File: src/rtl/i2s_mic_array_tx.sv
// -----------------------------------------------------------------------------
// i2s_mic_array_tx
//
// I2S clock-master source that emulates a 16-microphone array. Once per lr_clk
// period it sends one 16-channel PCM frame on 8 data lines, two mics per line
// (left slot = mic 2n, right slot = mic 2n+1). The format is standard I2S: MSB
// first, one bit_clk of delay after each lr_clk edge, and each sample
// left-justified in a SLOT_W-bit slot.
//
// Frames enter through a one-deep holding register with a valid/ready
// handshake. At each frame boundary the holding register is copied into the
// shadow register, and the shadow register is what gets serialised.
//
// Optional build macro:
//   I2S_TX_REPEAT_ON_UNDERRUN_EN - if holding is empty at a boundary, shadow
//                                  keeps its contents and the last frame is
//                                  sent again. Without the macro a zero frame
//                                  is sent. The underrun pulse fires either way.
//
// Ports:
//   clk, rst_n     system clock, asynchronous active-low reset
//   en             run enable (0 lets the current frame finish, then idles)
//   in_valid       a frame is offered on in_data
//   in_ready       holding register empty
//   in_data        16 samples; mic k at [k*SAMPLE_W +: SAMPLE_W]
//   bit_clk        serial bit clock, period 2*CLK_DIV clk cycles
//   lr_clk         word select: 0 = left slot, 1 = right slot
//   sd[7:0]        serial data, one line per mic pair
//   frame_strobe   one-clk pulse at every frame boundary
//   underrun       one-clk pulse when a boundary finds holding empty
// -----------------------------------------------------------------------------
module i2s_mic_array_tx #(
  parameter int SAMPLE_W = 24,
  parameter int SLOT_W   = 32,
  parameter int CLK_DIV  = 4
) (
  input  logic                   clk,
  input  logic                   rst_n,
  input  logic                   en,
  input  logic                   in_valid,
  output logic                   in_ready,
  input  logic [16*SAMPLE_W-1:0] in_data,
  output logic                   bit_clk,
  output logic                   lr_clk,
  output logic [7:0]             sd,
  output logic                   frame_strobe,
  output logic                   underrun
);

  localparam int DATA_W  = 16 * SAMPLE_W;
  localparam int FRAME_W = 2 * SLOT_W;
  localparam int BIT_W   = $clog2(FRAME_W);
  localparam int DIV_W   = $clog2(CLK_DIV);

  typedef enum logic [1:0] {
    IDLE  = 2'd0,
    RUN   = 2'd1,
    DRAIN = 2'd2
  } state_t;

  state_t            state_r;
  logic [DIV_W-1:0]  div_cnt_r;
  logic              bit_clk_r;
  logic [BIT_W-1:0]  bit_idx_r;
  logic              lr_clk_r;
  logic [7:0]        sd_r;
  logic              frame_strobe_r;
  logic              underrun_r;
  logic              in_ready_r;
  logic              hold_full_r;
  logic [DATA_W-1:0] hold_r;
  logic [DATA_W-1:0] shadow_r;

  logic              div_tc_s;
  logic              fall_s;
  logic              wrap_s;
  logic              start_s;
  logic              stop_s;
  logic              boundary_s;
  logic              take_s;
  logic              hold_full_next_s;
  logic [7:0]        sd_fall_s;
  logic [7:0]        sd_start_s;

  // Return serial bit idx (0 = first bit after the lr_clk edge) of the
  // {L,R} word pair on data line 'line'. Slot bits past SAMPLE_W are padding.
  function automatic logic serial_bit(input logic [DATA_W-1:0] frm,
                                      input int line, input int idx);
    logic [SAMPLE_W-1:0] word_v;
    int                  mic_v;
    int                  pos_v;
    logic                bit_v;
    if (idx >= SLOT_W) begin
      mic_v = 2 * line + 1;
      pos_v = idx - SLOT_W;
    end else begin
      mic_v = 2 * line;
      pos_v = idx;
    end
    word_v = SAMPLE_W'(frm >> (mic_v * SAMPLE_W));
    word_v = word_v << pos_v;
    if (pos_v < SAMPLE_W) begin
      bit_v = word_v[SAMPLE_W-1];
    end else begin
      bit_v = 1'b0;
    end
    return bit_v;
  endfunction

  // On the bit_clk fall that moves b to b+1, the line must carry serial bit b.
  // The boundary fall uses b = FRAME_W-1, which is the last bit of R (still
  // read from the outgoing shadow). A start from IDLE also repeats the last
  // bit of the previous frame.
  for (genvar n = 0; n < 8; n++) begin : g_line
    assign sd_fall_s[n]  = serial_bit(shadow_r, n, int'(bit_idx_r));
    assign sd_start_s[n] = serial_bit(shadow_r, n, FRAME_W - 1);
  end

  // Divider terminal count and frame-position events.
  always_comb begin
    div_tc_s   = (div_cnt_r == DIV_W'(CLK_DIV - 1));
    fall_s     = (state_r != IDLE) && div_tc_s && bit_clk_r;
    wrap_s     = fall_s && (bit_idx_r == BIT_W'(FRAME_W - 1));
    start_s    = (state_r == IDLE) && en;
    stop_s     = wrap_s && (state_r == DRAIN) && !en;
    boundary_s = start_s || (wrap_s && !stop_s);
    take_s     = in_valid && in_ready_r;
  end

  // Holding-register occupancy. A take and a boundary can only coincide while
  // holding is empty, so the new frame stays in holding for the next boundary.
  always_comb begin
    if (take_s) begin
      hold_full_next_s = 1'b1;
    end else if (boundary_s) begin
      hold_full_next_s = 1'b0;
    end else begin
      hold_full_next_s = hold_full_r;
    end
  end

  // Input handshake, holding register and shadow register.
  always_ff @(posedge clk or negedge rst_n) begin
    if (!rst_n) begin
      hold_r      <= {DATA_W{1'b0}};
      hold_full_r <= 1'b0;
      in_ready_r  <= 1'b1;
      shadow_r    <= {DATA_W{1'b0}};
    end else begin
      hold_full_r <= hold_full_next_s;
      in_ready_r  <= !hold_full_next_s;
      if (take_s) begin
        hold_r <= in_data;
      end
      if (boundary_s) begin
        if (hold_full_r) begin
          shadow_r <= hold_r;
        end else begin
`ifdef I2S_TX_REPEAT_ON_UNDERRUN_EN
          shadow_r <= shadow_r;
`else
          shadow_r <= {DATA_W{1'b0}};
`endif
        end
      end
    end
  end

  // Frame sequencer: run state, bit_clk divider, bit index and serial outputs.
  always_ff @(posedge clk or negedge rst_n) begin
    if (!rst_n) begin
      state_r        <= IDLE;
      div_cnt_r      <= {DIV_W{1'b0}};
      bit_clk_r      <= 1'b0;
      bit_idx_r      <= {BIT_W{1'b0}};
      lr_clk_r       <= 1'b0;
      sd_r           <= 8'h00;
      frame_strobe_r <= 1'b0;
      underrun_r     <= 1'b0;
    end else begin
      frame_strobe_r <= 1'b0;
      underrun_r     <= 1'b0;
      case (state_r)
        IDLE: begin
          div_cnt_r <= {DIV_W{1'b0}};
          bit_clk_r <= 1'b0;
          bit_idx_r <= {BIT_W{1'b0}};
          lr_clk_r  <= 1'b0;
          if (start_s) begin
            state_r        <= RUN;
            frame_strobe_r <= 1'b1;
            underrun_r     <= !hold_full_r;
            sd_r           <= sd_start_s;
          end else begin
            state_r <= IDLE;
            sd_r    <= 8'h00;
          end
        end
        RUN, DRAIN: begin
          if (div_tc_s) begin
            div_cnt_r <= {DIV_W{1'b0}};
            bit_clk_r <= !bit_clk_r;
          end else begin
            div_cnt_r <= div_cnt_r + DIV_W'(1);
          end
          if (stop_s) begin
            // The draining frame is complete: go quiet without a new boundary.
            state_r   <= IDLE;
            bit_idx_r <= {BIT_W{1'b0}};
            lr_clk_r  <= 1'b0;
            sd_r      <= 8'h00;
          end else if (wrap_s) begin
            state_r        <= en ? RUN : DRAIN;
            bit_idx_r      <= {BIT_W{1'b0}};
            lr_clk_r       <= 1'b0;
            sd_r           <= sd_fall_s;
            frame_strobe_r <= 1'b1;
            underrun_r     <= !hold_full_r;
          end else if (fall_s) begin
            state_r   <= en ? RUN : DRAIN;
            bit_idx_r <= bit_idx_r + BIT_W'(1);
            lr_clk_r  <= (bit_idx_r >= BIT_W'(SLOT_W - 1));
            sd_r      <= sd_fall_s;
          end else begin
            state_r <= en ? RUN : DRAIN;
          end
        end
        default: begin
          state_r   <= IDLE;
          div_cnt_r <= {DIV_W{1'b0}};
          bit_clk_r <= 1'b0;
          bit_idx_r <= {BIT_W{1'b0}};
          lr_clk_r  <= 1'b0;
          sd_r      <= 8'h00;
        end
      endcase
    end
  end

  assign in_ready     = in_ready_r;
  assign bit_clk      = bit_clk_r;
  assign lr_clk       = lr_clk_r;
  assign sd           = sd_r;
  assign frame_strobe = frame_strobe_r;
  assign underrun     = underrun_r;

endmodule

File: config.mk
export PLATFORM = ihp-sg13g2
export DESIGN_NAME = i2s_mic_array_tx
export DESIGN_NICKNAME = d
export VERILOG_FILES = /design/src/rtl/i2s_mic_array_tx.sv
export SDC_FILE = /design/constraint.sdc
export NUM_CORES = 1
export LEC_CHECK = 0
export BUFFER_PORTS_ARGS = -buffer_cell sg13g2_buf_4
export CORE_MARGIN = 25
export CORE_UTILIZATION = 58
export CTS_CLUSTER_SIZE = 4
export DETAILED_ROUTE_END_ITERATION = 7
export GPL_ROUTABILITY_DRIVEN = 0
export HOLD_SLACK_MARGIN = 0.05
export PLACE_DENSITY = 0.91
export SKIP_LAST_GASP = 1
export SYNTH_ARGS = -nofsm -noshare
export SYNTH_HDL_FRONTEND = slang
export SYNTH_SLANG_ARGS = --single-unit
File: constraint.sdc
create_clock -name clk -period 1.9 [get_ports clk]
set_input_delay 0.475 -clock clk [delete_from_list [all_inputs] [get_ports clk]]
set_output_delay 0.475 -clock clk [all_outputs]
set_load 0.03 [all_outputs]
File: ihp-sg13g2_excerpts/config.mk
# Excerpt of ihp-sg13g2/config.mk
# A value set with ?= is a default, which the design's own settings replace.
export DONT_USE_CELLS += \
sg13g2_lgcp_1 \
sg13g2_sighold \
sg13g2_slgcp_1 \
sg13g2_dfrbp_2
export MIN_ROUTING_LAYER    ?= Metal2
export MAX_ROUTING_LAYER    ?= Metal5
File: ihp-sg13g2_excerpts/tech.lef
# Excerpt of ihp-sg13g2/lef/sg13g2_tech.lef
LAYER Metal1
  TYPE ROUTING ;
  DIRECTION HORIZONTAL ;
  PITCH 0.42 ;
  WIDTH 0.16 ;
END Metal1
LAYER Metal2
  TYPE ROUTING ;
  DIRECTION VERTICAL ;
  PITCH 0.48 ;
  WIDTH 0.20 ;
END Metal2
LAYER Metal3
  TYPE ROUTING ;
  DIRECTION HORIZONTAL ;
  PITCH 0.42 ;
  WIDTH 0.20 ;
END Metal3
LAYER Metal4
  TYPE ROUTING ;
  DIRECTION VERTICAL ;
  PITCH 0.48 ;
  WIDTH 0.20 ;
END Metal4
LAYER Metal5
  TYPE ROUTING ;
  DIRECTION HORIZONTAL ;
  PITCH 0.42 ;
  WIDTH 0.20 ;
END Metal5
# Excerpt of ihp-sg13g2/lef/sg13g2_stdcell.lef
SITE CoreSite
  CLASS CORE ;
  SIZE 0.48 BY 3.78 ;
END CoreSite
File: ihp-sg13g2_excerpts/setRC.tcl
# Excerpt of ihp-sg13g2/setRC.tcl
# kohm/um and pF/um, for estimates until the routed wires are extracted.
set_layer_rc -layer Metal2 -resistance 2.53519E-03 -capacitance 1.69121E-04
set_layer_rc -layer Metal3 -resistance 1.54329E-03 -capacitance 1.82832E-04
set_layer_rc -layer Metal4 -resistance 6.31424E-04 -capacitance 1.66454E-04
set_layer_rc -layer Metal5 -resistance 6.84051E-04 -capacitance 8.57431E-05
set_wire_rc -signal -resistance 2.07259E-03 -capacitance 1.73072E-04
set_wire_rc -clock -resistance 2.48603E-03 -capacitance 1.44812E-04
File: ihp-sg13g2_excerpts/cells.lib
/* An excerpt, not the whole library; the values are those that the flow read. Cells: for some kinds
   of gate, the type with the most instances after synthesis of the first run. It also covers part
   of the worst setup path after layout of the first run. Some of that path's arcs have their delay
   table, with only the index points near the path's slews and loads. Of an arc's conditions, only
   those that set its delay on the path are kept. Everything else is left out. */
/* ihp-sg13g2/lib/sg13g2_stdcell_typ_1p20V_25C.lib */
library (sg13g2_stdcell_typ_1p20V_25C) {
  delay_model : table_lookup;
  capacitive_load_unit (1,pf);
  leakage_power_unit : "1pW";
  time_unit : "1ns";
  voltage_unit : "1V";
  nom_temperature : 25;
  nom_voltage : 1.2;
  operating_conditions (sg13g2_stdcell_typ_1p20V_25C) {
    process : 1;
    temperature : 25;
    voltage : 1.2;
  }
  lu_table_template (TIMING_DELAY_7x7ds1) {
    variable_1 : input_net_transition;
    variable_2 : total_output_net_capacitance;
  }
  cell (sg13g2_and2_1) {
    area : 9.072;
    pin (X) {
      direction : "output";
      function : "(A*B)";
      max_capacitance : 0.3;
      timing () {
        related_pin : "B";
        timing_sense : positive_unate;
        timing_type : combinational;
        cell_rise (TIMING_DELAY_7x7ds1) {
          index_1 ("0.0186, 0.0966, 0.174");
          index_2 ("0.001, 0.0234");
          values ( \
            "0.0708644, 0.139707", \
            "0.101782, 0.171414", \
            "0.12286, 0.19369" \
          );
        }
      }
    }
    pin (A) {
      direction : "input";
      capacitance : 0.00254256;
      rise_capacitance : 0.00254437;
      fall_capacitance : 0.00254074;
    }
    pin (B) {
      direction : "input";
      capacitance : 0.00253612;
      rise_capacitance : 0.0025895;
      fall_capacitance : 0.00248274;
    }
  }
  cell (sg13g2_buf_1) {
    area : 7.2576;
    pin (X) {
      direction : "output";
      function : "A";
      max_capacitance : 0.3;
      timing () {
        related_pin : "A";
        timing_sense : positive_unate;
        timing_type : combinational;
        cell_fall (TIMING_DELAY_7x7ds1) {
          index_1 ("0.0966, 0.174");
          index_2 ("0.039, 0.0648");
          values ( \
            "0.177085, 0.234525", \
            "0.198522, 0.256115" \
          );
        }
      }
    }
    pin (A) {
      direction : "input";
      capacitance : 0.00226339;
      rise_capacitance : 0.00229273;
      fall_capacitance : 0.00223405;
    }
  }
  cell (sg13g2_dfrbpq_1) {
    area : 48.9888;
    cell_leakage_power : 510.516;
    pin (Q) {
      direction : "output";
      function : "IQ";
      max_capacitance : 0.3;
      timing () {
        related_pin : "CLK";
        timing_sense : non_unate;
        timing_type : rising_edge;
        cell_rise (TIMING_DELAY_7x7ds1) {
          index_1 ("0.0186, 0.0966");
          index_2 ("0.0234, 0.039, 0.0648");
          values ( \
            "0.221556, 0.264872, 0.336742", \
            "0.259702, 0.303134, 0.374646" \
          );
        }
      }
    }
    pin (CLK) {
      direction : "input";
      capacitance : 0.00276968;
      rise_capacitance : 0.00296935;
      fall_capacitance : 0.00253673;
    }
    pin (D) {
      direction : "input";
      capacitance : 0.00141962;
      rise_capacitance : 0.00140953;
      fall_capacitance : 0.00142972;
    }
    pin (RESET_B) {
      direction : "input";
      capacitance : 0.00508666;
      rise_capacitance : 0.00509659;
      fall_capacitance : 0.00507838;
    }
    ff (IQ,IQN) {
      clear : "RESET_B'";
      clocked_on : "CLK";
      next_state : "D";
    }
  }
  cell (sg13g2_mux2_1) {
    area : 18.144;
    cell_leakage_power : 246.339;
    pin (X) {
      direction : "output";
      function : "(!S*A0)+(S*A1)";
      max_capacitance : 0.3;
    }
    pin (A0) {
      direction : "input";
      capacitance : 0.00278055;
      rise_capacitance : 0.00282301;
      fall_capacitance : 0.00273808;
    }
    pin (A1) {
      direction : "input";
      capacitance : 0.00288461;
      rise_capacitance : 0.0029269;
      fall_capacitance : 0.00284232;
    }
    pin (S) {
      direction : "input";
      capacitance : 0.00505031;
      rise_capacitance : 0.00509659;
      fall_capacitance : 0.00500403;
    }
  }
  cell (sg13g2_nand2_1) {
    area : 7.2576;
    cell_leakage_power : 81.2456;
    pin (Y) {
      direction : "output";
      function : "!(A*B)";
      max_capacitance : 0.3;
      timing () {
        related_pin : "B";
        timing_sense : negative_unate;
        timing_type : combinational;
        cell_rise (TIMING_DELAY_7x7ds1) {
          index_1 ("0.0966, 0.174");
          index_2 ("0.001, 0.0234");
          values ( \
            "0.0522366, 0.133473", \
            "0.0659379, 0.1681" \
          );
        }
      }
    }
    pin (A) {
      direction : "input";
      capacitance : 0.00288593;
      rise_capacitance : 0.00292764;
      fall_capacitance : 0.00284422;
    }
    pin (B) {
      direction : "input";
      capacitance : 0.00297812;
      rise_capacitance : 0.00309603;
      fall_capacitance : 0.0028602;
    }
  }
  cell (sg13g2_nand3_1) {
    area : 9.072;
    pin (Y) {
      direction : "output";
      function : "!(A*B*C)";
      max_capacitance : 0.3;
      timing () {
        related_pin : "B";
        timing_sense : negative_unate;
        timing_type : combinational;
        cell_fall (TIMING_DELAY_7x7ds1) {
          index_1 ("0.0966, 0.174");
          index_2 ("0.001, 0.0234, 0.039");
          values ( \
            "0.0793009, 0.223065, 0.316535", \
            "0.0964369, 0.254611, 0.349713" \
          );
        }
      }
    }
    pin (A) {
      direction : "input";
      capacitance : 0.00287977;
      rise_capacitance : 0.00291574;
      fall_capacitance : 0.0028438;
    }
    pin (B) {
      direction : "input";
      capacitance : 0.00300949;
      rise_capacitance : 0.00311491;
      fall_capacitance : 0.00290407;
    }
    pin (C) {
      direction : "input";
      capacitance : 0.00297917;
      rise_capacitance : 0.00310025;
      fall_capacitance : 0.00285809;
    }
  }
  cell (sg13g2_nor3_2) {
    area : 16.3296;
    pin (Y) {
      direction : "output";
      function : "!(A+B+C)";
      max_capacitance : 0.6;
      timing () {
        related_pin : "C";
        timing_sense : negative_unate;
        timing_type : combinational;
        cell_rise (TIMING_DELAY_7x7ds1) {
          index_1 ("0.0966, 0.174");
          index_2 ("0.001, 0.0468");
          values ( \
            "0.0695274, 0.282839", \
            "0.0837911, 0.313448" \
          );
        }
      }
    }
    pin (A) {
      direction : "input";
      capacitance : 0.00575969;
      rise_capacitance : 0.00569391;
      fall_capacitance : 0.00582547;
    }
    pin (B) {
      direction : "input";
      capacitance : 0.0057518;
      rise_capacitance : 0.00575015;
      fall_capacitance : 0.00575344;
    }
    pin (C) {
      direction : "input";
      capacitance : 0.00557185;
      rise_capacitance : 0.00574315;
      fall_capacitance : 0.00540054;
    }
  }
  cell (sg13g2_o21ai_1) {
    area : 9.072;
    cell_leakage_power : 126.64;
    pin (Y) {
      direction : "output";
      function : "!((A1+A2)*B1)";
      max_capacitance : 0.3;
      timing () {
        related_pin : "B1";
        timing_sense : negative_unate;
        timing_type : combinational;
        when : "(!A1 * A2)";
        cell_fall (TIMING_DELAY_7x7ds1) {
          index_1 ("0.0186, 0.0966");
          index_2 ("0.001, 0.0234");
          values ( \
            "0.0305325, 0.125421", \
            "0.0513187, 0.164905" \
          );
        }
      }
    }
    pin (A1) {
      direction : "input";
      capacitance : 0.00337155;
      rise_capacitance : 0.00346418;
      fall_capacitance : 0.00327892;
    }
    pin (A2) {
      direction : "input";
      capacitance : 0.0033406;
      rise_capacitance : 0.00352754;
      fall_capacitance : 0.00315366;
    }
    pin (B1) {
      direction : "input";
      capacitance : 0.00320963;
      rise_capacitance : 0.00329962;
      fall_capacitance : 0.00311964;
    }
  }
}
**After elaboration in Yosys (flattened, before gate mapping)**

Index checks and enable logic that the tools add are counted.
W data, S select, Z words.

- Flip-flop bits (word level): 792
- Bits in latches: 0
- Memory bits (writable): 0
- Bits in read-only memories: 0
- Input bits: 388
- Output and inout bits: 13
- Logic and storage cells: 113
- Memories kept: 0

- Add/subtract/negate cells: 3
- Multiply operators: 8
- Divide/modulo/power cells: 0
- Magnitude comparators: 3
- Equal/unequal tests: 6
- Shift-type cells: 16
- Multiplexer cells: 48
- Bitwise operators: 0
- Reduce and logical (&&, ||, !) cells: 17

Operators by type and width:

| cell | number |
|---|---|
| $shr A384 B32 Y24 | 8 |
| $mux W384 | 1 |
| $mul A32 B3 Y29 const B | 8 |
| $shl A24 B32 Y24 | 8 |
| $lt A32 B6 Y1 const B | 1 |
| $mux W32 | 1 |
| $mux W8 | 4 |
| $mux W1 | 31 |
| $mux W6 | 4 |
| $logic_and A1 B1 Y1 | 8 |
| $mux W2 | 4 |
| $sub A6 B6 Y7 const B | 1 |
| $add A6 B1 Y6 const B | 1 |
| $eq A6 B6 Y1 const B | 1 |
| $ge A6 B5 Y1 const B | 1 |
| $ge A6 B6 Y1 const B | 1 |
| $logic_not A1 Y1 | 5 |
| $eq A2 B2 Y1 const B | 2 |
| $ne A4 B4 Y1 const B | 1 |
| $pmux W1 S2 | 2 |
| $pmux W2 S2 | 1 |
| $add A2 B1 Y2 const B | 1 |
| $eq A2 B1 Y1 const B | 1 |
| $logic_not A2 Y1 | 1 |
| other kinds (4) | 4 |

**Logic depth before layout (Yosys ltp)**

Gate-level depths: netlist of the first run.

- Word-level depth: 12
- Gate-level depth with buffers: 12
- Mapped depth without buffers: 6

**Worst setup path after synthesis of the first run**

Ideal clock, no wire load.

- Path type: register to register
- Start: register bit_clk_r, in the netlist bit_clk
- End: register shadow_r[161]
- Setup time: 0.127 ns
- Data arrival time: 1.287 ns
- Data required time: 1.773 ns
- Setup slack: 0.486 ns
- Stages on the path, launching flop included: 12
- Period minus slack after synthesis: 1.414 ns
- Cells stage by stage: dfrbpq_1 -> nand3_1 -> buf_4 -> nor3_2 -> and2_1 -> buf_8 -> o21ai_1 -> buf_4 -> buf_16 -> buf_16 -> buf_16 -> o21ai_1

- Longest elaborated chain between the ends: 7

Ends and longest elaborated chain:

| item | RTL line | RTL |
|---|---|---|
| start: declaration | 63 | `logic bit_clk_r;` |
| start signal: assignment | 202 | `bit_clk_r <= !bit_clk_r;` |
| $logic_and A1 B1 Y1 (*) | 122 | `fall_s = (state_r != IDLE) && div_tc_s && bit_clk_r;` |
| $logic_and A1 B1 Y1 (*) | 123 | `wrap_s = fall_s && (bit_idx_r == BIT_W'(FRAME_W - 1));` |
| $logic_and A1 B1 Y1 (2 in series) | 125 | `stop_s = wrap_s && (state_r == DRAIN) && !en;` |
| $logic_not A1 Y1 | 126 | `boundary_s = start_s \|\| (wrap_s && !stop_s);` |
| $logic_and A1 B1 Y1 (*) | 126 |  |
| $logic_or A1 B1 Y1 (*) | 126 |  |
| end signal: assignment | 148 | `shadow_r <= {DATA_W{1'b0}};` |
| end signal: assignment | 157 | `shadow_r <= hold_r;` |
| end signal: assignment | 162 | `shadow_r <= {DATA_W{1'b0}};` |
| end: declaration | 72 | `logic [DATA_W-1:0] shadow_r;` |

Every way passes the cells marked *; elsewhere a longest branch is shown, timed or not.
A chain may end at the register's enable or synchronous reset.

**Final worst setup path of the first run**

- Start: register bit_idx_r[3]
- End: register shadow_r[304]

- Longest elaborated chain between the ends: 7

Ends and longest elaborated chain:

| item | RTL line | RTL |
|---|---|---|
| start: declaration | 64 | `logic [BIT_W-1:0] bit_idx_r;` |
| start signal: assignment | 175 | `bit_idx_r <= {BIT_W{1'b0}};` |
| start signal: assignment | 187 | `bit_idx_r <= {BIT_W{1'b0}};` |
| start signal: assignment | 209 | `bit_idx_r <= {BIT_W{1'b0}};` |
| $eq A6 B6 Y1 (*) | 123 |  |
| $logic_and A1 B1 Y1 (*) | 123 |  |
| $logic_and A1 B1 Y1 (2 in series) | 125 |  |
| $logic_not A1 Y1 | 126 |  |
| $logic_and A1 B1 Y1 (*) | 126 |  |
| $logic_or A1 B1 Y1 (*) | 126 |  |

Marks and branches as above.

**The excerpt's cells in the synthesized netlist of the first run**

Cells by type:

| library cell | number | total area (um^2) |
|---|---|---|
| nand2_1 | 795 | 5769.8 |
| dfrbpq_1 | 792 | 38799.1 |
| o21ai_1 | 417 | 3783.0 |
| mux2_1 | 398 | 7221.3 |
| buf_1 | 102 | 740.3 |
| and2_1 | 7 | 63.5 |
| nand3_1 | 5 | 45.4 |
| nor3_2 | 1 | 16.3 |
| other types (21) | 372 | 7914.1 |
| total | 2889 | 64352.8 |

**Cell delays on the worst setup path of the routed design of the first run**

Loads are pin plus wire capacitance. Wire resistance can move a delay away from a plain table lookup.

- Path type: register to register
- Clock arrival at the launching flip-flop: 0.4137 ns

Arcs:

| library cell | arc | edge in and out | input wire delay (ns) | slew at the input (ns) | output load (pF) | arc delay (ns) |
|---|---|---|---|---|---|---|
| dfrbpq_1 | CLK to Q | rise to rise | 0.0000 | 0.0200 | 0.0380 | 0.2626 |
| nand3_1 | B to Y | rise to fall | 0.0003 | 0.1590 | 0.0157 | 0.1949 |
| nor3_2 | C to Y | fall to rise | 0.0002 | 0.1599 | 0.0162 | 0.1562 |
| and2_1 | B to X | rise to rise | 0.0004 | 0.1474 | 0.0199 | 0.1748 |
| o21ai_1 | A2 to Y | rise to fall | 0.0002 | 0.0944 | 0.0216 | 0.1589 |
| buf_1 | A to X | fall to fall | 0.0004 | 0.1428 | 0.0430 | 0.1982 |
| buf_1 | A to X | fall to fall | 0.0011 | 0.1385 | 0.0472 | 0.2055 |
| buf_1 | A to X | fall to fall | 0.0022 | 0.1515 | 0.0421 | 0.1987 |
| nand2_1 | B to Y | fall to rise | 0.0006 | 0.1358 | 0.0118 | 0.1035 |
| o21ai_1 | B1 to Y | rise to fall | 0.0002 | 0.0790 | 0.0038 | 0.0602 |

- Data arrival time: 2.1329 ns
- Data required time: 2.1866 ns
- Setup slack: 0.0536 ns

==> impl_metrics.json, run 1 <==
{
  "slowest_delay_ns": 0.26,
  "first_pass_iters": 7,
  "finalClockSkew_ns": 0.03545,
  "synthesis.area_mm2": 0.06435,
  "yosys_warnings": 1,
  "tns_ns": 0,
  "outcome": "finished, violations left",
  "path_cells": "nand3_1 > nor3_2 > and2_1 > o21ai_1 > buf_1 > buf_1 > buf_1 > nand2_1 > o21ai_1",
  "clock_latency_ns": 0.44,
  "busiest_layer": "Metal2",
  "grtUsageTotal": 0.1423,
  "areaGrowthSynthToFinish_pct": 28.33,
  "hold_viol_final": 0,
  "violations": "max-fanout violations",
  "period_needed_ns": 1.846,
  "synth_area_leaders": "dfrbpq_1, mux2_1, nand2_1, o21ai_1, mux4_1",
  "drive_gt1_frac": 0.1984,
  "synth.top_cell.area_share": 0.6029,
  "overflow": 0,
  "io_buffers": 400,
  "start_util": 0.5883,
  "ys_types": 29,
  "antenna_found_initial": 0,
  "coreArea_mm2": 0.1094,
  "crit_top_cell": "buf_1",
  "leakage_nw": 2624,
  "min_path_type": "input pin to flop",
  "path_class": "flop to flop",
  "clk_pin_slew_worst_paths_ns": 0.02,
  "ant_nets": 0,
  "drv_cap": 0,
  "num_tap_cells": 0,
  "synth_nets": 3277,
  "max_freq_ghz": 0.5416,
  "min_period_over_period": 0.9718,
  "drt_iter0_drc": 2395,
  "grtUsagemetal4": 0.01314,
  "cts.sinks": 792,
  "synth-main-ff-cell": "dfrbpq_1",
  "worstSetupEndpointType": "flop",
  "cp.required_ns": 2.19,
  "rows": 87,
  "design_area_mm2": 0.08259,
  "clockBufferDepth": 4,
  "drv_fanout": 1,
  "cts_buffers": 247,
  "synth_commonest_cells": "nand2_1, dfrbpq_1, o21ai_1, mux2_1, buf_1",
  "fp.dieW_um": 383.1,
  "synth_area_per_cell_um2": 22.28,
  "slew_violations": 0,
  "synth_seq_cells": 792,
  "setup_viol": 0,
  "viasPerCell": 7.188,
  "metal2_usage": 0.3750,
  "ios": 401,
  "wl_mm": 165.5,
  "start_kind": "flop",
  "synth-seq-area-share": 0.6029,
  "peakVddDrop_mv": 16.04,
  "cts_max_level": 5,
  "grt_pass1_wl_mm": 238.0,
  "whs_ns": 0.2345,
  "crit_path_max_fanout": 8,
  "clockRootBuffer": "buf_16",
  "syn_inst": 2889,
  "grtUsagemetal3": 0.1997,
  "placedInstanceArea_mm2": 0.07084,
  "dp_hpwl_mm": 105.9,
  "vias": 27750,
  "finalNetCount": 4245,
  "fp.dieH_um": 383.1,
  "path_buf_inv": 3,
  "worstMarginPinSlew_ns": 0.5408,
  "yosysTopAreaCell": "dfrbpq_1",
  "cts_tree": "done",
  "antenna_cells": 0,
  "slew_headroom": 0.7843,
  "power_mw": 69.76,
  "critPathSlowestCell": "dfrbpq_1",
  "grt_pass1_vias": 27550,
  "critPathTopFamily": "simple AND/OR/NAND/NOR gates",
  "crit_arrival_ns": 2.13,
  "post_drt_wl_per_cell_um": 42.86,
  "power-per-cell-area_mw_per_mm2": 844.7,
  "drc": 0,
  "synth.most_common_cell": "nand2_1",
  "die-area_mm2": 0.1468,
  "grt_max_degree": 17
}
cells in the final DEF (no fill, tap or decap):
master and count:
o21ai_1 417, buf_4 423, nand4_1 8, buf_2 74, buf_8 12, and2_1 7
xnor2_1 6, buf_1 423, nor2_1 29, nand2_1 795, mux4_1 91, a221oi_1 9
xor2_1 4, mux2_1 398, a21o_1 1, inv_1 4, a22oi_1 9, dfrbpq_2 1
nand2b_1 26, dfrbpq_1 791, nor3_2 1, and3_1 1, dlygate4sd3_1 16, buf_16 254
nor3_1 4, or2_1 1, nand3b_1 2, a21oi_1 27, nand2_2 1, nand3_1 5
nor2b_1 21
final timing paths:
path | slack (ns) | cells past startpoint | endpoint | start
setup / recovery | 0.05 | 9 | shadow_r[304]$_DFFE_PN0P_ | bit_idx_r[3]$_DFFE_PN0P_
min in group asynchronous | 0.36 | 2 | shadow_r[24]$_DFFE_PN0P_ | rst_n
hold reg to reg | 0.28 | 2 | shadow_r[3]$_DFFE_PN0P_ | hold_r[3]$_DFFE_PN0P_
hold / removal | 0.23 | 2 | hold_r[184]$_DFFE_PN0P_ | in_data[184]
max in group asynchronous | 0.88 | 5 | hold_r[228]$_DFFE_PN0P_ | rst_n
setup reg to reg | 0.05 | 9 | shadow_r[304]$_DFFE_PN0P_ | bit_idx_r[3]$_DFFE_PN0P_
layer usage:
metal,wire [um],vias up
Metal4,12440,14
Metal3,65200,1527
Metal1,-,12660
Metal2,87590,13550
Metal5,262,-
flip-flops by register name, indices dropped and copies added, names as in the netlist:
name,cells
in_ready,1
lr_clk,1
bit_idx_r,6
div_cnt_r,2
underrun,1
shadow_r,384
hold_full_r,1
state_r,2
bit_clk,1
frame_strobe,1
hold_r,384
sd,8
repair_timing:
action	4_1_cts	5_1_grt
setup buffers	0	1
hold buffers	0	16
endpoints found under the setup margin	0	45
resized for setup	0	2
hold endpoints to repair	0	16
area by class of cell:
class                      count  area (um2)
inverter                       4       21.77
sequential                   792       38800
clock buffer                 253       11480
timing repair buffer         949       10470
fill                        3506       26810
multi-input combinational   1863       21820
cell families (layout without fill, tap and decap cells):
kind of cell	count (synthesis)	count (layout)	synth area share
compound gates	463	463	0.06634
xor+xnor	10	10	0.002256
buf+inv	234	1206	0.05808
flops	792	792	0.6029
mux	489	489	0.1661
simple gates	901	901	0.1043
metrics by stage:
stage | util | cells | setup slack, ns
3_3_place_gp | 0.6474 | 3589 | 0.2221
2_1_floorplan | - | 2889 | 0.4856
3_5_place_dp | 0.6476 | 3591 | 0.1111
6_report | 0.7550 | 3861 | 0.05365
4_1_cts | 0.7525 | 3844 | 0.07214
5_1_grt | 0.7550 | 3861 | -0.04150
power breakdown:
group	switching, mW	total (mW)	internal [mW]
combinational	4.51	9.01	4.50
sequential	2.90	34.2	31.3
clock	7.25	26.5	19.3
total	14.7	69.8	55.1
(Power assumes the default switching activity.)
==> run 2: changes to the inputs <==
--- a/config.mk
+++ b/config.mk
@@ -7,12 +7,12 @@
 export LEC_CHECK = 0
 export BUFFER_PORTS_ARGS = -buffer_cell sg13g2_buf_4
 export CORE_MARGIN = 25
-export CORE_UTILIZATION = 58
+export CORE_UTILIZATION = 53
 export CTS_CLUSTER_SIZE = 4
 export DETAILED_ROUTE_END_ITERATION = 7
 export GPL_ROUTABILITY_DRIVEN = 0
 export HOLD_SLACK_MARGIN = 0.05
-export PLACE_DENSITY = 0.91
+export PLACE_DENSITY = 0.88
 export SKIP_LAST_GASP = 1
 export SYNTH_ARGS = -nofsm -noshare
 export SYNTH_HDL_FRONTEND = slang
==> constraint.sdc (replaced) <==
create_clock -name clk -period 1.54 [get_ports clk]
set_input_delay 0.385 -clock clk [delete_from_list [all_inputs] [get_ports clk]]
set_output_delay 0.385 -clock clk [all_outputs]
set_load 0.03 [all_outputs]
==> run 2 against run 1 <==
  * The run ends with max-fanout violations, negative setup slack unresolved
  * Non-clock buffer count up 241
  * Maximum frequency grew 18%
  * Die area rose by 8.2%
  * Sequential power grew 24%
  * First-iteration DRC count is 9.7% higher
  * Worst hold slack got worse by 0.085 ns
  * Largest cell class unchanged
==> impl_metrics.json, run 2 (same netlist as run 1, synthesis figures left out) <==
{
  "peakVddDrop_mv": 23.39,
  "power_switching_mw": 18.95,
  "rows": 91,
  "overflow": 0,
  "crit_path_max_fanout": 8,
  "drc": 0,
  "drv_fanout": 1,
  "clockBufferDepth": 4,
  "critPathTopFamily": "buffers and inverters",
  "crit_arrival_ns": 1.82,
  "hold_viol_final": 0,
  "seq_power_share": 0.481,
  "cp.required_ns": 1.79,
  "io_buffers": 400,
  "postLayoutCoreUtil": 0.7427,
  "max_freq_ghz": 0.6375,
  "critPathSlowestCell": "o21ai_1",
  "mostFrequentLayoutCells": "dfrbpq_1, nand2_1, buf_4, o21ai_1, mux2_1",
  "finalNetCount": 4486,
  "start_kind": "flop",
  "areaGrowthSynthToFinish_pct": 38.15,
  "grt_max_degree": 17,
  "p_int_mw": 68.90,
  "antenna_cells": 0,
  "antenna_found_initial": 2,
  "post_drt_wl_per_cell_um": 43.59,
  "rsz0062_at_grt": "true",
  "path_class": "flop to flop",
  "drv_cap": 0,
  "first_pass_iters": 5,
  "power-per-cell-area_mw_per_mm2": 988.1,
  "design_area_mm2": 0.08890,
  "grtUsageTotal": 0.1236,
  "final_common_cell": "dfrbpq_1",
  "grt_pass1_vias": 27100,
  "cts.sinks": 792,
  "grt_pass1_wl_mm": 224.9,
  "slowest_delay_ns": 0.20,
  "power_frac_comb": 0.143,
  "viasPerCell": 7.116,
  "ios": 401,
  "fin_ws_ns": -0.02857,
  "dp_hpwl_mm": 106.6,
  "worstSetupEndpointType": "flop",
  "wl_metal3_mm": 65.77,
  "min_path_type": "input pin to flop",
  "drt_iter0_drc": 2628,
  "path_buf_inv": 4,
  "route.metal4.wl_mm": 15.11,
  "start_util": 0.5376,
  "slew_violations": 0,
  "ant_nets": 0,
  "finalClockSkew_ns": 0.03403,
  "setup_viol": 1,
  "leakage_nw": 3045,
  "cts_max_level": 5,
  "min_period_over_period": 1.019,
  "clock_latency_ns": 0.43,
  "cts_buffers": 247,
  "coreArea_mm2": 0.1197,
  "outcome": "finished, violations left",
  "violations": "max-fanout violations, negative setup slack",
  "vias": 29190,
  "fp.dieW_um": 398.5,
  "worstMarginPinSlew_ns": 0.4126,
  "path_cells": "nand3_1 > nor3_2 > and2_1 > o21ai_1 > buf_2 > buf_8 > buf_8 > buf_1 > o21ai_1",
  "swShare": 0.2157,
  "p_clk_frac": 0.375,
  "placedInstanceArea_mm2": 0.07195,
  "die-area_mm2": 0.1588,
  "fp.dieH_um": 398.5,
  "clockRootBuffer": "buf_16",
  "cts_tree": "done",
  "wl_mm": 178.8,
  "clk_pin_slew_worst_paths_ns": 0.02,
  "drive_gt1_frac": 0.2413,
  "num_tap_cells": 0,
  "slew_headroom": 0.8354,
  "period_needed_ns": 1.569,
  "wl_metal2_mm": 97.89
}
## run 2: cell count changes in the layout (fill, tap and decap cells not counted), sizes merged
cell	delta
dlygate4sd3	+168
buf	+73
## run 2: power by group through the flow
| stage | combinational (mW) | sequential [mW] | clock, mW |
|---|---|---|---|
| after floorplan | 7.58 | 40.5 | 0 |
| after global placement | 9.95 | 41.5 | 0 |
| after detailed placement | 10.4 | 41.8 | 0 |
| after CTS | 11.1 | 41.9 | 32.5 |
| after global routing | 13.4 | 42.8 | 33.8 |
| final | 12.6 | 42.3 | 33.0 |
## run 2: path summary, 6_finish.rpt
check	start	to	slack (ns)	depth (start not counted)
setup / recovery	bit_idx_r[2]$_DFFE_PN0P_	shadow_r[94]$_DFFE_PN0P_	-0.03	9
hold / removal	in_data[298]	hold_r[298]$_DFFE_PN0P_	0.15	2
setup reg to reg	bit_idx_r[2]$_DFFE_PN0P_	shadow_r[94]$_DFFE_PN0P_	-0.03	9
hold reg to reg	shadow_r[98]$_DFFE_PN0P_	shadow_r[98]$_DFFE_PN0P_	0.28	2
max in group asynchronous	rst_n	hold_r[15]$_DFFE_PN0P_	0.66	5
min in group asynchronous	rst_n	shadow_r[259]$_DFFE_PN0P_	0.30	2
## run 2: worst reg2reg max path: stages (launching register included)
cell and delay [ns]:
dfrbpq_1 0.18, nand3_1 0.16, nor3_2 0.14, and2_1 0.13, o21ai_1 0.11, buf_2 0.14
buf_8 0.11, buf_8 0.09, buf_1 0.14, o21ai_1 0.20
## run 2: per-layer routing
layer,vias up,global-route usage,share of wire
Metal5,-,0,0.00032
Metal4,9,0.009497,0.084
Metal3,1648,0.1744,0.37
Metal2,14400,0.3267,0.55
Metal1,13140,-,-
## run 2: per-stage QoR
step	hold slack, ns	setup TNS, ns	instances	total power, mW	setup WS (ns)
floorplan	0.2620	0	2889	48.07	0.1256
global placement	0.2713	-0.2681	3632	51.50	-0.1603
detailed placement	0.2761	-0.5170	3632	52.18	-0.09455
CTS	0.05732	-0.009573	3887	85.41	-0.009573
global route	-0.02789	-14.48	4102	89.96	-0.1680
finish	0.1491	-0.02857	4102	87.85	-0.02857
## run 2: final cells by class
cell class / count / area [um2]
Clock buffer: 253 / 11480
Multi-Input combinational cell: 1863 / 21980
Inverter: 4 / 21.77
Timing Repair Buffer: 1190 / 16610
Sequential cell: 792 / 38810
Fill cell: 3869 / 30800
## run 2: repair_timing
| item | CTS | global route |
|---|---|---|
| hold endpoints to repair | 0 | 185 |
| gates resized for setup | 14 | 275 |
| hold buffers | 0 | 184 |
| setup endpoints to repair | 6 | 347 |
| setup buffers | 2 | 36 |
| pin swaps | 6 | 95 |
==> run 3: changes to the inputs <==
--- a/config.mk
+++ b/config.mk
@@ -5,6 +5,7 @@
 export SDC_FILE = /design/constraint.sdc
 export NUM_CORES = 1
 export LEC_CHECK = 0
+export ABC_AREA = 1
 export BUFFER_PORTS_ARGS = -buffer_cell sg13g2_buf_4
 export CORE_MARGIN = 25
 export CORE_UTILIZATION = 53
@@ -12,7 +13,7 @@
 export DETAILED_ROUTE_END_ITERATION = 7
 export GPL_ROUTABILITY_DRIVEN = 0
 export HOLD_SLACK_MARGIN = 0.05
-export PLACE_DENSITY = 0.88
+export PLACE_DENSITY = 0.87
 export SKIP_LAST_GASP = 1
 export SYNTH_ARGS = -nofsm -noshare
 export SYNTH_HDL_FRONTEND = slang
==> run 3 against run 2 <==
  * Largest power group unchanged
  * Sequential cell count stayed put
  * Via count is 12% higher
  * Count of clock-buffer cells in the layout stayed put
  * The run still ends with max-fanout violations, negative setup slack unresolved
==> impl_metrics.json, run 3 <==
{
  "metal2_usage": 0.3553,
  "path_cells": "inv_8 > nor2_2 > nand2_2 > nor2_2 > nand2_2 > nor3_2 > nand2_2 > nand2_2 > buf_16 > buf_16 > buf_8 > buf_2 > nand3_1 > o21ai_1",
  "finalNetCount": 4864,
  "grt_pass1_wl_mm": 256.8,
  "fillers": 4351,
  "synth_area_per_cell_um2": 19.65,
  "start_kind": "flop",
  "worstMarginPinSlew_ns": 0.3925,
  "overflow": 0,
  "synth_commonest_cells": "dfrbpq_1, nand3_1, o21ai_1, inv_1, mux2_1",
  "wl_mm": 186.1,
  "yosys_warnings": 1,
  "crit_path_max_fanout": 8,
  "drt_iter0_drc": 3467,
  "grt_pass1_vias": 30930,
  "vias": 32590,
  "io_buffers": 400,
  "drive_gt1_frac": 0.2225,
  "leakage_nw": 3401,
  "grtUsagemetal3": 0.1906,
  "crit_arrival_ns": 1.84,
  "design_area_mm2": 0.08723,
  "fp.dieH_um": 404.9,
  "synth_nets": 3785,
  "cts_buffers": 247,
  "clockBufferDepth": 4,
  "synth_seq_cells": 792,
  "synth.top_cell.area_share": 0.5813,
  "pre_cts_slack_ns": -0.09450,
  "ant_nets": 0,
  "die-area_mm2": 0.1639,
  "min_period_over_period": 1.026,
  "slowest_delay_ns": 0.21,
  "worstSetupEndpointType": "flop",
  "tns_ns": -0.03979,
  "cts.sinks": 792,
  "period_needed_ns": 1.580,
  "clock_latency_ns": 0.41,
  "place_inst": 4181,
  "ios": 401,
  "mostFrequentLayoutCells": "dfrbpq_1, nand3_1, o21ai_1, buf_4, inv_1",
  "peakVddDrop_mv": 15.31,
  "coreArea_mm2": 0.1245,
  "rsz0062_at_grt": "true",
  "syn_inst": 3397,
  "max_freq_ghz": 0.6330,
  "critPathSlowestCell": "dfrbpq_2",
  "finalClockSkew_ns": 0.01288,
  "first_pass_iters": 7,
  "busiest_layer": "Metal2",
  "outcome": "finished, violations left",
  "ys_types": 25,
  "antenna_cells": 0,
  "synth_area_leaders": "dfrbpq_1, mux2_1, nand3_1, o21ai_1, buf_16",
  "fin_cells": 4480,
  "regArea_mm2": 0.03881,
  "setup_viol": 1,
  "cts_max_level": 5,
  "crit_top_cell": "nand2_2",
  "clockRootBuffer": "buf_16",
  "slew_headroom": 0.8435,
  "viasPerCell": 7.274,
  "placedInstanceArea_mm2": 0.07372,
  "slew_violations": 0,
  "power-per-cell-area_mw_per_mm2": 1087,
  "rows": 93,
  "drv_fanout": 1,
  "post_drt_wl_per_cell_um": 41.53,
  "synth-seq-area-share": 0.5813,
  "areaGrowthSynthToFinish_pct": 30.70,
  "grt_max_degree": 17,
  "grtUsageTotal": 0.1357,
  "synth-main-ff-cell": "dfrbpq_1",
  "drv_cap": 0,
  "dp_hpwl_mm": 112.7,
  "path_class": "flop to flop",
  "drc": 0,
  "synthesis.area_mm2": 0.06674,
  "final_common_cell": "dfrbpq_1",
  "fin_ws_ns": -0.03979,
  "num_tap_cells": 0,
  "cts_tree": "done",
  "start_util": 0.5360,
  "clk_pin_slew_worst_paths_ns": 0.02,
  "hold_viol_final": 0,
  "synth.most_common_cell": "dfrbpq_1",
  "antenna_found_initial": 0,
  "violations": "max-fanout violations, negative setup slack",
  "multi_input_area_mm2": 0.02054,
  "yosysTopAreaCell": "dfrbpq_1",
  "cp.required_ns": 1.80,
  "grtUsagemetal4": 0.01487,
  "min_path_type": "input pin to flop",
  "fp.dieW_um": 404.9
}
[run 3: what timing repair did]
item                                    CTS  global route
cloned                                    0             0
gates resized for setup                  91           148
hold buffers                              0             4
setup buffers                            30            21
endpoints found under the setup margin  143           304
pin swaps                                17            24
hold endpoints to repair                  0             4
[run 3: metrics by stage]
step / hold WS (ns) / utilization / total power, mW
2_1_floorplan: 0.2456 / - / 53.67
3_3_place_gp: 0.2547 / 0.5920 / 58.18
3_5_place_dp: 0.2618 / 0.5920 / 59.11
4_1_cts: 0.05130 / 0.6891 / 93.10
5_1_grt: 0.05292 / 0.7005 / 97.22
6_report: 0.1587 / 0.7005 / 94.84
[run 3: critical path, delay by kind of cell, from the launching register on]
| kind | cells | cell delay [ns] |
|---|---|---|
| and+or+nand+nor | 8 | 0.67 |
| buffers and inverters | 5 | 0.43 |
| DFF | 1 | 0.21 |
| AOI/OAI and AO/OA | 1 | 0.11 |
[run 3: area by class of cell]
type,count,area share
multi-input combinational,1941,0.2355
clock buffer,253,0.1316
sequential,792,0.4449
inverter,402,0.02533
timing repair buffer,1092,0.1628
[run 3: worst paths after layout]
path / startpoint / end / slack (ns) / cells past startpoint
setup / recovery: bit_idx_r[2]$_DFFE_PN0P_ / shadow_r[361]$_DFFE_PN0P_ / -0.04 / 14
hold / removal: in_data[74] / hold_r[74]$_DFFE_PN0P_ / 0.16 / 2
setup reg to reg: bit_idx_r[2]$_DFFE_PN0P_ / shadow_r[361]$_DFFE_PN0P_ / -0.04 / 14
hold reg to reg: div_cnt_r[0]$_DFF_PN0_ / div_cnt_r[0]$_DFF_PN0_ / 0.27 / 1
max in group asynchronous: rst_n / hold_r[300]$_DFFE_PN0P_ / 0.63 / 4
min in group asynchronous: rst_n / shadow_r[170]$_DFFE_PN0P_ / 0.36 / 2
[run 3: kinds of logic after synthesis]
logic type	synth area share
buf+inv	0.1113
xor+xnor	0.0002175
flops	0.5813
compound gates	0.07544
simple gates	0.1273
mux	0.1044
[run 3: metal layers]
metal   routed length, um  share of wire  vias to the layer above
Metal3              71890           0.39                     2507
Metal1                  -              -                    14280
Metal5                237         0.0013                        -
Metal4              19670           0.11                       42
Metal2              94260           0.51                    15760
[run 3: power by group]
part | internal (mW) | total, mW | switching (mW)
registers | 41.3 | 45.7 | 4.43
logic | 7.63 | 16.2 | 8.62
clock network | 23.8 | 32.9 | 9.12
